--- src/rtl/gsau_wb_buffer.sv ---
// gsau_wb_buffer: writeback FIFO between the GSAU psum output channel and the
// veggie vector register file write port. Each drained entry raises a
// scoreboard clear for its destination register in the same cycle it commits.
// Optional build macro GSAU_WB_BUF_PERF_EN adds stall/peak-occupancy counters.
module gsau_wb_buffer #(
    parameter int unsigned VREG_W = 512,
    parameter int unsigned VSEL_W = 5,
    parameter int unsigned DEPTH  = 4
) (
    input  logic                     clk,
    input  logic                     rst,
    input  logic [VREG_W-1:0]        wb_psum,
    input  logic [VSEL_W-1:0]        wb_wbdst,
    input  logic                     wb_valid,
    output logic                     wb_output_ready,
    input  logic                     flush,
    output logic                     vwr_en,
    output logic [VSEL_W-1:0]        vwr_sel,
    output logic [VREG_W-1:0]        vwr_data,
    input  logic                     vwr_ready,
    output logic                     sb_clr_valid,
    output logic [VSEL_W-1:0]        sb_clr_vdst,
    output logic [$clog2(DEPTH):0]   count
`ifdef GSAU_WB_BUF_PERF_EN
    ,
    output logic [31:0]              perf_stall_cycles,
    output logic [31:0]              perf_drain_stall,
    output logic [$clog2(DEPTH):0]   perf_max_count
`endif
);

    localparam int unsigned PTR_W = $clog2(DEPTH);
    localparam int unsigned CNT_W = PTR_W + 1;
    localparam logic [CNT_W-1:0] FULL_CNT = CNT_W'(DEPTH);

    logic [VREG_W-1:0] data_mem [DEPTH];
    logic [VSEL_W-1:0] dst_mem  [DEPTH];

    logic [PTR_W-1:0] wr_ptr_q, wr_ptr_d;
    logic [PTR_W-1:0] rd_ptr_q, rd_ptr_d;
    logic [CNT_W-1:0] count_q, count_d;
    logic             enq, deq;

    // Outputs come only from registered state, except the clear strobe.
    assign wb_output_ready = (count_q < FULL_CNT);
    assign vwr_en          = (count_q != '0);
    assign vwr_sel         = dst_mem[rd_ptr_q];
    assign vwr_data        = data_mem[rd_ptr_q];
    assign sb_clr_vdst     = vwr_sel;
    assign count           = count_q;

    // Flush kills both handshakes so nothing commits and no clear is issued.
    assign enq          = wb_valid & wb_output_ready & ~flush;
    assign deq          = vwr_en & vwr_ready & ~flush;
    assign sb_clr_valid = deq;

    // Next-state for pointers and occupancy; pointers wrap naturally (DEPTH is 2^n).
    always_comb begin
        wr_ptr_d = wr_ptr_q;
        rd_ptr_d = rd_ptr_q;
        count_d  = count_q;
        if (flush) begin
            wr_ptr_d = '0;
            rd_ptr_d = '0;
            count_d  = '0;
        end else begin
            if (enq) wr_ptr_d = wr_ptr_q + PTR_W'(1);
            if (deq) rd_ptr_d = rd_ptr_q + PTR_W'(1);
            unique case ({enq, deq})
                2'b10:   count_d = count_q + CNT_W'(1);
                2'b01:   count_d = count_q - CNT_W'(1);
                default: count_d = count_q;
            endcase
        end
    end

    // Control state register with asynchronous reset.
    always_ff @(posedge clk or posedge rst) begin
        if (rst) begin
            wr_ptr_q <= '0;
            rd_ptr_q <= '0;
            count_q  <= '0;
        end else begin
            wr_ptr_q <= wr_ptr_d;
            rd_ptr_q <= rd_ptr_d;
            count_q  <= count_d;
        end
    end

    // Entry storage; deliberately not reset.
    always_ff @(posedge clk) begin
        if (enq) begin
            data_mem[wr_ptr_q] <= wb_psum;
            dst_mem[wr_ptr_q]  <= wb_wbdst;
        end
    end

`ifdef GSAU_WB_BUF_PERF_EN
    logic [31:0]      stall_q;
    logic [31:0]      drain_q;
    logic [CNT_W-1:0] max_q;

    // Performance counters; cleared by reset only, flush leaves them intact.
    always_ff @(posedge clk or posedge rst) begin
        if (rst) begin
            stall_q <= '0;
            drain_q <= '0;
            max_q   <= '0;
        end else begin
            if (wb_valid && !wb_output_ready && (stall_q != '1)) stall_q <= stall_q + 32'd1;
            if (vwr_en && !vwr_ready && (drain_q != '1))         drain_q <= drain_q + 32'd1;
            if (count_d > max_q)                                  max_q   <= count_d;
        end
    end

    assign perf_stall_cycles = stall_q;
    assign perf_drain_stall  = drain_q;
    assign perf_max_count    = max_q;
`endif

endmodule

--- config.mk ---
export PLATFORM = ihp-sg13g2
export DESIGN_NAME = gsau_wb_buffer
export DESIGN_NICKNAME = d
export VERILOG_FILES = /design/src/rtl/gsau_wb_buffer.sv
export SDC_FILE = /design/constraint.sdc
export NUM_CORES = 1
export LEC_CHECK = 0
export ABC_AREA = 1
export BUFFER_PORTS_ARGS = -buffer_cell sg13g2_buf_2
export CORE_UTILIZATION = 40
export CTS_BUF_LIST = sg13g2_buf_16
export CTS_CLUSTER_SIZE = 6
export DETAILED_ROUTE_END_ITERATION = 7
export PLACE_DENSITY = 0.73
export SLEW_MARGIN = 20
export SYNTH_ARGS = -nofsm -noshare
export SYNTH_HDL_FRONTEND = slang
export SYNTH_SLANG_ARGS = --single-unit
--- constraint.sdc ---
create_clock -name clk -period 1.2 [get_ports clk]
set_input_delay 0.18 -clock clk [delete_from_list [all_inputs] [get_ports clk]]
set_output_delay 0.18 -clock clk [all_outputs]
set_load 0.02 [all_outputs]
---- Word level (Yosys, flattened, before mapping) ----
Memories as Yosys holds them, arrays and structs flattened.
Index checks and enable logic that the tools add are counted.
word-level totals
  register bits ........................... 7
  bits in writable memories ............... 2,068
  input port bits ......................... 522
  output and inout bits ................... 528
  logic and storage cells ................. 29
  memories kept ........................... 2
memories
  memory    depth  width  read ports  clocked after Yosys merged registers in  wr ports  line  source
  data_mem  4      512    1           0                                        1         36    logic [VREG_W-1:0] data_mem [DEPTH];
  dst_mem   4      5      1           0                                        1         37    logic [VSEL_W-1:0] dst_mem [DEPTH];
cells by class
  add/sub/neg operators ................... 4
  order comparisons ....................... 1
  eq/ne operators ......................... 2
  mux-type cells .......................... 8
  bitwise operators ....................... 5
  reductions and logical operators ........ 4
operators with widths
  kind                 number
  $mux 2               4
  $pmux 3 s2           1
  $reduce_bool 3->1    2
  $add 2x1->2 const B  2
  $and 1x1->1          4
  $reduce_bool 2->1    2
  $add 3x1->3 const B  1
  $lt 3x3->1 const B   1
  $mux 3               1
  $sub 3x1->3 const B  1
  $eq 2x1->1 const B   1
  $eq 2x2->1 const B   1
  $mux 1               2
  $not 1->1            1

---- Logic depth before layout (Yosys ltp) ----
Gate-level depths: netlist (run 1).
  depth after elaboration ................. 6
  depth in mapped cells ................... 12
  gate-level depth less buffers ........... 11

---- Worst setup path before layout (run 1) ----
Ideal clock, no wire load.
  path type ............................... flip-flop to flip-flop
  start point ............................. reg count_q[2] (netlist: count[2])
  end point ............................... mem data_mem[0][349]
  library setup time ...................... 126 ps
  data arrival time ....................... 1,077 ps
  required time ........................... 1,074 ps
  path slack .............................. -4 ps
  cell stages (with the launch flop) ...... 11
  buffers on the path ..................... 6
  clock period less this slack ............ 1,204 ps
  path through ............................ dfrbpq_1 inv_4 and3_2 buf_8 nand3_1 buf_2 buf_8 buf_16 buf_16 buf_16 o21ai_1
on the way
  longest elaborated chain between the ends .. 5
ends and longest elaborated chain
  element                       line  source
  start: declaration            41    logic [CNT_W-1:0] count_q, count_d;
  start signal: assignment      86    count_q <= count_d;
  $lt 3x3->1                    45    assign wb_output_ready = (count_q < FULL_CNT);
  via wb_output_ready           15    output logic wb_output_ready,
  $and 1x1->1 (2 in series)     53    assign enq = wb_valid & wb_output_ready & ~flush;
  $mux 1                        92    if (enq) begin
  $mux 1 (implied by the code)  93    data_mem[wr_ptr_q] <= wb_psum;
  end: declaration              36
The timed path passes the listed nets, and every way through them passes these cells.

---- Final worst setup path (run 1) ----
  start point ............................. reg rd_ptr_q[0]
  end point ............................... out vwr_data[65]
on the way
  longest elaborated chain between the ends .. 1
ends and longest elaborated chain
  element                   line  source
  start: declaration        40    logic [PTR_W-1:0] rd_ptr_q, rd_ptr_d;
  start signal: assignment  85    rd_ptr_q <= rd_ptr_d;
  $mem_v2 4x512             n/a
  end: declaration          19    output logic [VREG_W-1:0] vwr_data,
No other way between the ends.

==> flow_summary.json, run 1 <==
{
  "grt_pass1_wl_um": 669000,
  "drv_fanout": 2,
  "fillCellCount": 20400,
  "initial_core_util": 0.403,
  "nWellTaps": 0,
  "tightest_slew_ns": 0.380,
  "synth_ff_type": "dfrbpq_1",
  "fin_ws_ns": -0.655,
  "syn_area_um2": 173000,
  "timing.hold.ws_ns": 0.262,
  "pwr-share-seq": 0.468,
  "slew-limit-headroom": 0.848,
  "crit_path_top_delay_cell": "dfrbpq_2",
  "synth.distinct_cells": 23,
  "die_h_um": 693,
  "p_per_area_nw_per_um2": 1250,
  "cts_htree_levels": 6,
  "status": "finished, violations left",
  "finalSetupViolCount": 2456,
  "pin_count": 1050,
  "min_period_ns": 1.86,
  "cp.arrival_ns": 1.68,
  "skew_ns": 0.0202,
  "crit_type": "register to output pin",
  "synthTopCellsByArea": "dfrbpq_1, nand2_1, o21ai_1",
  "synth.most_common_cell": "nand2_1",
  "viasPerCell": 5.94,
  "cts_tree": "built",
  "min_path_type": "input pin to register",
  "clock.fmax_mhz": 539,
  "ys_ff_latch": 2075,
  "drc": 0,
  "slew_viol_final": 0,
  "dr.pass1.iters": 6,
  "startpoint_type": "register",
  "clockBufferDepth": 4,
  "synth_common_cells": "nand2_1, dfrbpq_1, o21ai_1",
  "grt_overflow_total": 0,
  "p_sw_frac": 0.265,
  "area_delta_synth_final_pct": 43.9,
  "yosysWarnings": 1,
  "clock-root-buffer": "buf_16",
  "drtIter0Drc": 7262,
  "final_nets": 15700,
  "dp_hpwl_um": 326000,
  "power.static_leakage_nw": 13800,
  "dieWidth_um": 693,
  "ys_seq_area_frac": 0.588,
  "period_share": 1.55,
  "synth_top_area_cell": "dfrbpq_1",
  "wl_per_cell_um": 31.2,
  "vias": 90600,
  "fp.coreArea_um2": 430000,
  "clkPwrFrac": 0.261,
  "path_max_fanout": 8,
  "switching_power_w": 0.0824,
  "end_kind": "output pin",
  "synthCells": 10200,
  "place_congestion": 0.603,
  "ant_nets": 0,
  "yosysTopAreaCellShare": 0.588,
  "grt_antenna_before_repair": 3,
  "grt_max_degree": 17,
  "drv_cap": 0,
  "numCtsBuffers": 427,
  "hold_viol": 0,
  "rsz0062_at_grt": "true",
  "cts_sinks": 2075,
  "crit_chain": "buf_8 > inv_8 > buf_16 > buf_16 > buf_16 > buf_16 > buf_16 > buf_2 > nand2_2 > a22oi_1 > buf_2",
  "layout-drive-gt1-share": 0.211,
  "cp.required_ns": 1.02,
  "slowest_delay_ns": 0.20,
  "violations": "fanout limit, setup timing",
  "p_comb_frac": 0.271,
  "die_area_um2": 480000,
  "clock_latency_ns": 0.48,
  "syn_area_per_cell_um2": 16.9,
  "p_total_w": 0.310,
  "irDropWorstVdd_mv": 84.2,
  "grt_pass1_vias": 87700,
  "wirelength_um": 476000,
  "port_buffers": 1049,
  "crit_top_cell": "buf_16",
  "grtUsageTotal": 0.117,
  "path_clk_slew_ns": 0.02,
  "placementRows": 173,
  "p_int_w": 0.228
}
==> routing by layer <==
metal	vias up	track usage	wire length, um
Metal5	-	0.00123	2210
Metal4	110	0.00965	34400
Metal2	42300	0.276	233000
Metal1	44000	-	-
Metal3	4181	0.191	206000
==> power groups by stage <==
stage | Combinational [W] | Sequential, W | Clock, W
3_3_place_gp | 0.0655 | 0.144 | 0
2_1_floorplan | 0.0371 | 0.141 | 0
3_5_place_dp | 0.0672 | 0.144 | 0
6_report | 0.0841 | 0.145 | 0.0812
5_1_grt | 0.0900 | 0.147 | 0.0840
4_1_cts | 0.0741 | 0.144 | 0.0809
==> placed cells by master (no fill, tap or decap), types with 8 or more instances in the layout <==
master,count
a22oi_1,517
dfrbpq_1,2072
nand2_1,2889
buf_4,312
buf_16,716
buf_1,507
o21ai_1,2071
buf_2,1346
dlygate4sd3_1,522
inv_1,531
a21oi_1,828
nand3_1,8
nand2_2,227
tiehi,2068
a21oi_2,210
buf_8,395
==> logic make-up after synthesis <==
group / synth area share
buffers and inverters: 0.0850
flip-flops: 0.588
AND/OR/NAND/NOR: 0.132
other: 0.0000420
AO/OA/AOI/OAI: 0.195
==> flip-flops by register name, indices dropped and copies added (netlist names) <==
| name | flops |
|---|---|
| dst_mem | 20 |
| data_mem | 2048 |
| rd_ptr_q | 2 |
| wr_ptr_q | 2 |
| count | 3 |
==> area by class of cell <==
| type | instances | area (um2) | area share |
|---|---|---|---|
| inverters | 530 | 2920 | 0.0117 |
| clock inverters | 6 | 32.7 | 0.000131 |
| flip-flops and latches | 2075 | 102000 | 0.408 |
| repair buffers | 3333 | 49600 | 0.199 |
| diodes | 4 | 21.8 | 0.0000874 |
| clock buffers | 465 | 21100 | 0.0847 |
| tie cells | 2068 | 15000 | 0.0603 |
| multi-input cells | 6764 | 58600 | 0.235 |
==> worst paths after layout <==
kind,startpoint,end,slack (ns),depth (start not counted)
setup / recovery,rd_ptr_q[0],vwr_data[65],-0.66,11
hold / removal,flush,count[2],0.26,9
setup reg to reg,count[2],data_mem[3][505],-0.44,10
hold reg to reg,data_mem[0][109],data_mem[0][109],0.28,2
max in group asynchronous,rst,rd_ptr_q[0],0.59,3
min in group asynchronous,rst,count[2],0.57,3
==> metrics by stage <==
stage / setup slack (ns) / TNS (ns) / cell area (um2) / utilization / cells
after floorplan: 0.0157 / 0 / 188000 / - / 12300
after global placement: -0.462 / -467.58 / 206000 / 0.480 / 14100
after detailed placement: -0.559 / -555.75 / 206000 / 0.480 / 14200
after CTS: -0.848 / -691.75 / 241000 / 0.562 / 15200
after global routing: -0.961 / -910.06 / 249000 / 0.579 / 15200
final: -0.655 / -474.39 / 249000 / 0.579 / 15200
==> worst max-delay path, delay by kind of cell, from the launching register on <==
family | cells | cell delay, ns
buffers and inverters | 9 | 0.76
DFF | 1 | 0.20
AOI/OAI and AO/OA | 1 | 0.20
and+or+nand+nor | 1 | 0.04
==> what timing repair did <==
action                                  CTS  global route
setup endpoints to repair              2542          2589
resized for setup                       594           815
endpoints found under the hold margin  2079             0
pin swaps                               135           253
hold buffers                            522             0
setup buffers                            46            68
Note: power is estimated with default switching activity, not from simulation.
==> run 2, diff against run 1 <==
ABC_AREA = default   (was 1)
==> run 2 against run 1 <==
  * The run still ends with fanout limit, setup timing unresolved
  * Wire length fell by 21%
  * Cell count fell by 37%
  * Global-route usage fell by 1.9 points
  * Power fell by 17%
  * Critical path depth fell by 3
  * Maximum frequency rose by 6.1%
  * Clock-buffer cell count did not move
  * Die area fell by 3.5%
  * Final area fell by 6.4%
  * Register-to-register slack improved by 0.03 ns
  * Hold slack got worse by 0.042 ns
  * Setup slack improved by 0.11 ns
==> flow_summary.json, run 2 <==
{
  "status": "finished, violations left",
  "violations": "fanout limit, setup timing",
  "drv_cap": 0,
  "grtUsageTotal": 0.0988,
  "cp.arrival_ns": 1.57,
  "cp.required_ns": 1.02,
  "path_max_fanout": 8,
  "metal2Wirelength_um": 202000,
  "clockBufferDepth": 4,
  "hold_viol": 0,
  "fp.coreArea_um2": 415000,
  "synthCells": 5077,
  "period_share": 1.46,
  "end_kind": "output pin",
  "place_congestion": 0.574,
  "viasPerCell": 5.86,
  "drv_fanout": 1,
  "ys_ff_latch": 2075,
  "synth_compound_area_frac": 0.000424,
  "timing.hold.ws_ns": 0.220,
  "grt_max_degree": 17,
  "fillCellCount": 18900,
  "path_clk_slew_ns": 0.02,
  "min_period_ns": 1.75,
  "clock_latency_ns": 0.47,
  "min_path_type": "input pin to register",
  "synthTopCellsByArea": "dfrbpq_1, mux2_1, mux4_1",
  "p_total_w": 0.258,
  "grt_overflow_total": 0,
  "syn_area_um2": 167000,
  "synth.most_common_cell": "dfrbpq_1",
  "slew_viol_final": 0,
  "grt_pass1_vias": 62400,
  "crit_type": "register to output pin",
  "largest_reg_flops": 2048,
  "irDropWorstVdd_mv": 22.1,
  "placementRows": 170,
  "clock-root-buffer": "buf_16",
  "whs_path_depth": 5,
  "syn_area_per_cell_um2": 32.8,
  "skew_ns": 0.0132,
  "synth_top_area_cell": "dfrbpq_1",
  "reg2reg_from": "wr_ptr_q[1]",
  "synth_xor_xnor_area_share": 0.000523,
  "cts_tree": "built",
  "cts_htree_levels": 6,
  "yosysTopAreaCellShare": 0.610,
  "final_nets": 10100,
  "grt_pass1_wl_um": 529000,
  "finalSetupViolCount": 2005,
  "power.static_leakage_nw": 13900,
  "nWellTaps": 0,
  "drc": 0,
  "dp_hpwl_um": 277000,
  "ant_nets": 0,
  "regToRegSetupSlack_ns": -0.41,
  "dr.pass1.iters": 5,
  "rsz0062_at_grt": "true",
  "cts_sinks": 2075,
  "numCtsBuffers": 427,
  "wl_metal3_um": 165000,
  "startpoint_type": "register",
  "wl_per_cell_um": 39.2,
  "initial_core_util": 0.402,
  "tns_ns": -319.05,
  "wirelength_um": 377000,
  "dieWidth_um": 680,
  "die_h_um": 680,
  "finalNonFillerCells": 9620,
  "synthMuxAreaShare": 0.343,
  "drtIter0Drc": 2676,
  "p_per_area_nw_per_um2": 1110,
  "tightest_slew_ns": 0.317,
  "hold_end": "count[2]",
  "clock.fmax_mhz": 572,
  "min-delay-start": "wb_valid",
  "mostFrequentLayoutCell": "dfrbpq_1",
  "r2r-end": "data_mem[0][471]",
  "port_buffers": 1049,
  "synth_comb_area_leader": "multiplexers",
  "fin_ws_ns": -0.549,
  "dr_wl_metal4_um": 8790,
  "area_delta_synth_final_pct": 39.9,
  "synth_ff_type": "dfrbpq_1",
  "final_util": 0.562,
  "yosysWarnings": 1,
  "ys_seq_area_frac": 0.610,
  "vias": 56300,
  "r2r_cells": 8,
  "slew-limit-headroom": 0.874,
  "synth_common_cells": "dfrbpq_1, mux2_1, mux4_1",
  "placed_cells": 8533,
  "die_area_um2": 463000,
  "layout-drive-gt1-share": 0.227,
  "synthSimpleGateAreaFrac": 0.00145,
  "synth.distinct_cells": 27,
  "pin_count": 1050,
  "layout.cells.most_common_list": "dfrbpq_1, mux2_1, tiehi",
  "grt_antenna_before_repair": 17,
  "regMostFlops": "data_mem"
}
run 2: cell types whose count changed after synthesis, moves of 7 or more:
cell	delta
a22oi_1	-515
buf_4	-274
nand2_1	-3111
buf_8	+71
inv_1	-523
buf_1	-171
a21oi_1	-1035
mux4_1	+517
mux2_1	+2068
nand3_1	-7
o21ai_1	-2069
buf_2	-107
run 2: worst max-delay path by stage:
stage | from | endpoint | slack [ns] | depth (start not counted)
finish | rd_ptr_q[0] | vwr_data[417] | -0.55 | 8
global route | rd_ptr_q[0] | vwr_data[310] | -0.85 | 6
CTS | rd_ptr_q[0] | vwr_data[319] | -0.79 | 6
detailed placement | flush | data_mem[1][153] | -0.53 | 10
global placement | flush | data_mem[3][41] | -0.38 | 8
floorplan | count[2] | data_mem[3][481] | 0.04 | 8
run 2: kinds of logic (layout without fill, tap and decap cells):
kind of cell	Yosys count	in the layout
buf+inv	379	2853
other cells	1	2070
mux	2585	2585
compound gates	7	7
simple gates	24	24
xor+xnor	6	6
flops	2075	2075
run 2: critical path: stages, from the launching register on:
cell      delay [ns]
dfrbpq_2        0.23
buf_16          0.12
buf_8           0.08
buf_16          0.06
buf_16          0.07
buf_16          0.08
buf_8           0.09
mux4_1          0.25
buf_8           0.10
run 2: what timing repair did:
| action | 4_1_cts | 5_1_grt |
|---|---|---|
| endpoints found under the hold margin | 2082 | 0 |
| resized for setup | 253 | 321 |
| endpoints found under the setup margin | 2411 | 2546 |
| hold buffers | 522 | 0 |
| setup buffers | 24 | 79 |
| pin swaps | 0 | 2 |
| gates cloned | 0 | 0 |
run 2: metrics by stage:
step                area, um2  setup WS, ns
finish                 233000        -0.549
global route           233000        -0.850
CTS                    229000        -0.786
detailed placement     196000        -0.532
global placement       196000        -0.379
floorplan              182000        0.0411
run 2: where the power goes:
group          total (W)  internal, W  switching, W
clock network     0.0806       0.0562        0.0244
logic             0.0487       0.0296        0.0191
registers          0.129        0.121       0.00765
run 2: layout make-up:
cell class / instances / area [um2] / area share
Sequential cell: 2075 / 102000 / 0.436
Multi-Input combinational cell: 2622 / 57600 / 0.247
Timing Repair Buffer: 2383 / 37600 / 0.161
Clock buffer: 465 / 21100 / 0.0905
Tie cell: 2068 / 15000 / 0.0644
Inverter: 4 / 21.8 / 0.0000934
Antenna cell: 2 / 10.9 / 0.0000467
Clock inverter: 1 / 5.44 / 0.0000234
run 2: per-layer routing:
metal	part of all wire	vias to the layer above	global-route usage
Metal5	0.0024	-	0.000480
Metal3	0.44	854	0.162
Metal4	0.023	40	0.00342
Metal1	-	28400	-
Metal2	0.54	27000	0.235
